--- src/rtl/register_file_mp.sv ---
// Parametrised multi-port register file: flop array, combinational reads,
// optional hardwired zero register, optional same-cycle write-to-read bypass.
module register_file_mp #(
    parameter int  DATA_W   = 32,
    parameter int  NUM_REGS = 32,
    localparam int ADDR_W   = $clog2(NUM_REGS),
    parameter int  NUM_RD   = 2,
    parameter int  NUM_WR   = 1,
    parameter int  ZERO_REG = 1,
    parameter int  BYPASS   = 0
) (
    input  logic                     clk,
    input  logic                     rst,
    input  logic [NUM_RD*ADDR_W-1:0] rd_reg,
    output logic [NUM_RD*DATA_W-1:0] rd_data,
    input  logic [NUM_WR-1:0]        wr_en,
    input  logic [NUM_WR*ADDR_W-1:0] wr_reg,
    input  logic [NUM_WR*DATA_W-1:0] wr_data,
    output logic                     wr_conflict
);

    if (NUM_RD < 1 || NUM_RD > 4) begin : g_bad_num_rd
        $fatal(1, "register_file_mp: NUM_RD must be 1..4");
    end
    if (NUM_WR < 1 || NUM_WR > 2) begin : g_bad_num_wr
        $fatal(1, "register_file_mp: NUM_WR must be 1..2");
    end
    if (NUM_REGS < 2 || (NUM_REGS & (NUM_REGS - 1)) != 0) begin : g_bad_num_regs
        $fatal(1, "register_file_mp: NUM_REGS must be a power of two >= 2");
    end

    function automatic logic is_writable(input logic [ADDR_W-1:0] idx);
        return !((ZERO_REG != 0) && (idx == '0));
    endfunction

    logic [DATA_W-1:0] w_regs [NUM_REGS];

    for (genvar i = 0; i < NUM_REGS; i++) begin : g_reg
        if ((ZERO_REG != 0) && (i == 0)) begin : g_zero
            assign w_regs[i] = '0;
        end else begin : g_flop
            logic              w_we;
            logic [DATA_W-1:0] w_wd;
            logic [DATA_W-1:0] r_q;

            // NOTE: blocking assignments in always_comb, with every output given a
            // default first so no latch is inferred; the later port overrides the earlier.
            always_comb begin
                w_we = 1'b0;
                w_wd = r_q;
                for (int k = 0; k < NUM_WR; k++) begin
                    if (wr_en[k] && (wr_reg[k*ADDR_W +: ADDR_W] == ADDR_W'(i))) begin
                        w_we = 1'b1;
                        w_wd = wr_data[k*DATA_W +: DATA_W];
                    end
                end
            end

            // NOTE: sequential state uses non-blocking assignments only. This is a
            // flop array rather than a memory macro, so every entry can be reset.
            always_ff @(posedge clk) begin
                if (rst) begin
                    r_q <= '0;
                end else if (w_we) begin
                    r_q <= w_wd;
                end
            end

            assign w_regs[i] = r_q;
        end
    end

    for (genvar j = 0; j < NUM_RD; j++) begin : g_rd
        logic [ADDR_W-1:0] w_idx;
        logic [DATA_W-1:0] w_val;

        assign w_idx = rd_reg[j*ADDR_W +: ADDR_W];

        // Bypass follows the same port-1-wins priority as the write path.
        always_comb begin
            w_val = w_regs[w_idx];
            if ((BYPASS != 0) && !rst && is_writable(w_idx)) begin
                for (int k = 0; k < NUM_WR; k++) begin
                    if (wr_en[k] && (wr_reg[k*ADDR_W +: ADDR_W] == w_idx)) begin
                        w_val = wr_data[k*DATA_W +: DATA_W];
                    end
                end
            end
        end

        assign rd_data[j*DATA_W +: DATA_W] = w_val;
    end

    if (NUM_WR == 2) begin : g_conflict
        logic r_conflict;

        always_ff @(posedge clk) begin
            if (rst) begin
                r_conflict <= 1'b0;
            end else begin
                r_conflict <= (&wr_en)
                           && (wr_reg[0 +: ADDR_W] == wr_reg[ADDR_W +: ADDR_W])
                           && is_writable(wr_reg[0 +: ADDR_W]);
            end
        end

        assign wr_conflict = r_conflict;
    end else begin : g_no_conflict
        assign wr_conflict = 1'b0;
    end

endmodule
--- config.mk ---
export PLATFORM = ihp-sg13g2
export DESIGN_NAME = register_file_mp
export DESIGN_NICKNAME = d
export VERILOG_FILES = /design/src/rtl/register_file_mp.sv
export SDC_FILE = /design/constraint.sdc
export NUM_CORES = 2
export LEC_CHECK = 0
export BUFFER_PORTS_ARGS = -buffer_cell sg13g2_buf_2
export CAP_MARGIN = 15
export CORE_UTILIZATION = 50
export CTS_CLUSTER_SIZE = 5
export DETAILED_ROUTE_END_ITERATION = 12
export PLACE_DENSITY = 0.67
export SLEW_MARGIN = 20
export SYNTH_ARGS = -nofsm -noshare
export SYNTH_HDL_FRONTEND = slang
export SYNTH_SLANG_ARGS = --single-unit
--- constraint.sdc ---
create_clock -name clk -period 1.4 [get_ports clk]
set_input_delay 0.21 -clock clk [delete_from_list [all_inputs] [get_ports clk]]
set_output_delay 0.21 -clock clk [all_outputs]
set_load 0.01 [all_outputs]
After elaboration in Yosys (flattened, before gate mapping)
Cells that the tools add are included.
- register bits: 992
- input port bits: 50
- output and inout port bits: 65
- word-level logic and storage cells: 165
- magnitude comparators: 2
- eq/ne operators: 31
- mux-type cells: 37
- bitwise operators: 2
- reductions and logical operators: 62
- operator list (operator ; number):
    binary-select mux 32 bit (select 5 bit) ; 2
    2-to-1 mux 32 bit ; 4
    equality test 5 bit, second input constant ; 16
    AND reduction 2 bit ; 31
    equality test 5 x 4 -> 1 bit, second input constant ; 8
    logical AND 1 bit ; 31
    2-to-1 mux 1 bit ; 31
    equality test 5 x 3 -> 1 bit, second input constant ; 4
    >= comparator 6 bit, second input constant ; 2
    NOT 5 -> 6 bit ; 2
    equality test 5 x 2 -> 1 bit, second input constant ; 2
    equality test 5 x 1 -> 1 bit, second input constant ; 1

Longest topological paths before layout
- depth after elaboration: 4
- mapped depth: 10
- gate-level depth less buffers: 5

Worst setup path before layout
OpenSTA, ideal clock, no wires.
- path type: input -> output
- start point: in rd_reg[0]
- end point: out rd_data[11]
- arrival time: 1.084 ns
- data required time: 1.190 ns
- setup slack: 0.106 ns
- stages: 7
- buffers on the path: 4
- cells stage by stage: buf_4 -> buf_8 -> buf_8 -> buf_4 -> mux4_1 -> a22oi_1 -> nand3_1
- longest elaborated chain between the ends: 4
- ends and longest elaborated chain (item ; RTL line ; source):
    from (decl) ; 14 ; input logic [NUM_RD*ADDR_W-1:0] rd_reg,
    NOT 5 -> 6 bit (not written as such) ; 81 ; w_val = w_regs[w_idx];
    binary-select mux 32 bit (select 5 bit) ; 81 ;
    2-to-1 mux 32 bit (not written as such) (2 in a row) ; 81 ;
    to (decl) ; 15 ; output logic [NUM_RD*DATA_W-1:0] rd_data,
Every way passes these cells. The select of a mux whose other input is x is not followed.

Worst setup path after layout
- start point: reg g_reg[15].g_flop.r_q[15]
- end point: out rd_data[47]
- longest elaborated chain between the ends: 3
- ends and longest elaborated chain (item ; RTL line ; source):
    from (decl) ; 44 ; logic [DATA_W-1:0] r_q;
    from (signal assigned) ; 65 ; r_q <= w_wd;
    binary-select mux 32 bit (select 5 bit) ; 81 ;
    2-to-1 mux 32 bit (not written as such) (2 in a row) ; 81 ;
Every way passes these cells. The select of a mux whose other input is x is not followed.

==> impl_metrics.tcl <==
set metrics [dict create \
    drt_iter0_drc 5428 \
    cp_data_required_time_ps 1190 \
    fp-row-count 126 \
    violations "fanout limit, setup timing" \
    fmax_mhz 494 \
    num_io_pins 115 \
    max_cap_violations 0 \
    slew_violations 0 \
    wl_metal2_mm 159 \
    viasPerCell 6.76 \
    finalSetupTns_ps -22010 \
    finish.utilization_pct 64.0 \
    crit_path_start_kind "flip-flop" \
    hold-worst-slack_ps 102 \
    clk_latency_ps 440 \
    pwr-share-clk_pct 45.4 \
    synth.cell_area_mm2 0.115 \
    wl_per_cell_um 41.4 \
    grt_overflow 0 \
    place_congestion 0.563 \
    wl_metal4_mm 31.5 \
    htreeDepth 5 \
    clock_skew_ps 0 \
    grt_max_degree 17 \
    switching_share_pct 18.0 \
    path_clk_slew_ps 20 \
    critical_path_class "flip-flop to output port" \
    dr_wl_metal3_mm 170 \
    core_region_area_mm2 0.228 \
    slew_headroom_pct 78.6 \
    taps 0 \
    finalCriticalPeriod_ps 2020 \
    crit_arrival_ps 1810 \
    drv_fanout 2 \
    initial_utilization_pct 50.3 \
    ys.flop_type "dfrbpq_1" \
    syn_avg_cell_area_um2 17.5 \
    finalWirelength_mm 364 \
    dr_total_vias 59334 \
    fin_crit_sh_pct 145 \
    ys_seq_area_share_pct 42.4 \
    grt_pass1_vias 56221 \
    synth.distinct_cells 34 \
    drc 0 \
    crit_fanout 3 \
    power.density_mw_per_mm2 571 \
    p_sw_mw 14.9 \
    cts_buffer_depth 4 \
    power_leakage_nw 6340 \
    cts_tree "done" \
    gr-usage-all-layers_pct 17.2 \
    r2r_cells 10 \
    top_register "g.g_flop.r_q" \
    antenna_found_initial 5 \
    drtPass1Iterations 5 \
    cts_made_buffers 248 \
    syn_inst 6553 \
    vdd_drop_max_mv 28.6 \
    largest_reg_flops 992 \
    reg.largest.list "g.g_flop.r_q: 992 flops" \
    cts.sinks 992 \
    reg2reg_from "g_reg[14].g_flop.r_q[12]" \
    setup_slack_ps -624 \
    ys_seq_elements 992 \
    root_buffer "buf_16" \
    fin_nets 8818 \
    seqPwrFrac_pct 46.7 \
    crit_start "g_reg[15].g_flop.r_q[15]" \
    worstHoldStart "wr_data[26]" \
    ys_warn_count 1 \
    pwr-share-comb_pct 7.9 \
    rsz0062_at_grt "yes" \
    worstMarginPinSlew_ps 536 \
    dieArea_mm2 0.264 \
    hold_viol 0 \
    grt_pass1_wl_mm 503 \
    drive_above_1_share_pct 25.6 \
    postRouteAntennaNets 0 \
    setup_viol 64 \
    hold_depth 3 \
    status "finished with violations" \
    worstSetupEndpointType "output port" \
    portBuffers 113 \
    areaGrowthSynthToFinish_pct 27.1 \
    place_hpwl_mm 283 \
    hold_class "input port to flip-flop" \
    die_w_um 514 \
    power.internal_mw 68.2 \
    die_h_um 514 \
]
[critical path, cell delays in order (launching register included)]
cell	delay, ps
dfrbpq_2	190
mux4_1	190
mux2_1	140
a221oi_1	380
a221oi_1	260
buf_2	140
buf_8	80
[cell type report]
class	count	area [um^2]
antenna	5	27.2
inverter	9	52.6
sequential	992	49000
clock buffer	256	11600
multi-input combinational	4767	53700
timing repair buffer	1757	24100
fill	10829	82100
tie	993	7210
[per-stage QoR]
stage	std cells	power, mW	setup WS, ps	instance area, um^2
final	8779	83.1	-624	146000
after global routing	8778	84.3	-789	146000
after global placement	8353	45.0	-845	130000
after detailed placement	8355	45.0	-836	130000
after floorplan	7544	42.7	106	122000
after CTS	8718	82.5	-760	144000
[power by group through the flow]
stage                     logic, mW  registers (mW)  clock network [mW]
after global placement         5.87            39.1                   0
after detailed placement       5.94            39.1                   0
after global routing           6.83            38.8                38.7
after floorplan                3.67            39.0                   0
final                          6.55            38.8                37.7
after CTS                      6.25            38.8                37.4
[per-layer routing]
metal   part of all wire (%)  track usage, %  vias up
Metal1                     -               -    27092
Metal2                    44            38.2    28435
Metal3                    47            29.3     3639
Metal4                   8.7            1.85      168
Metal5                  0.75           0.298        -
[cells by family (layout without fill, tap and decap cells)]
group	count (synthesis)	count (layout)	share of synthesized area, %
muxes	522	522	12.9
and+or+nand+nor	2686	2686	19.4
buffers and inverters	792	2022	11.1
AOI/OAI and AO/OA	1559	1559	14.2
other	2	998	0.0127
DFF	992	992	42.4
[synthesized netlist by cell type (8+ instances only)]
cell type	instances	area (um^2)
o21ai_1	280	2540
dfrbpq_1	992	48600
nand4_1	21	229
a21oi_1	784	7110
nand3_1	63	572
inv_1	8	43.5
buf_8	203	4790
or4_1	20	290
mux2_1	255	4630
nand2b_1	244	2210
nor2_2	18	196
nor2_1	149	1080
nor4_1	22	240
nand2_2	438	4770
a22oi_1	163	1770
a221oi_1	92	1340
buf_1	223	1620
mux4_1	267	10200
buf_2	110	998
nor2b_1	23	209
nand2_1	1607	11700
and2_1	25	227
nor3_1	16	145
buf_4	193	2800
buf_16	54	2450
a21oi_2	240	3480
or2_1	29	263
[final timing paths]
check                                  end  slack [ps]
hold reg to reg   g_reg[25].g_flop.r_q[17]         300
setup / recovery               rd_data[47]        -620
hold / removal     g_reg[5].g_flop.r_q[26]         100
setup reg to reg  g_reg[14].g_flop.r_q[12]         420
[cells in the final DEF, fill, tap and decap left out, types with 12 or more instances in the layout]
cell type,Yosys,final
o21ai_1,280,280
nand2_1,1607,1597
nand2_2,438,448
or4_1,20,20
mux2_1,255,252
nand4_1,21,21
dlygate4sd3_1,0,28
a22oi_1,163,163
a21oi_1,784,778
nor4_2,0,12
nor2_2,18,43
nand3_1,63,63
nor3_1,16,14
or2_1,29,28
nor2b_2,5,12
dfrbpq_1,992,784
a221oi_1,92,92
nor2b_1,23,16
and2_1,25,23
dfrbpq_2,0,208
buf_1,223,725
a21oi_2,240,246
tiehi,1,992
mux4_1,267,267
buf_4,193,186
buf_16,54,327
buf_2,110,356
nor2_1,149,124
buf_8,203,391
nand2b_1,244,239
[what timing repair did]
item,CTS,global route
pin swaps,142,107
setup buffers,90,61
hold buffers,28,0
hold endpoints to repair,92,0
gates resized for setup,313,155
setup endpoints to repair,64,64
Note: power is estimated with default switching activity, not from simulation.
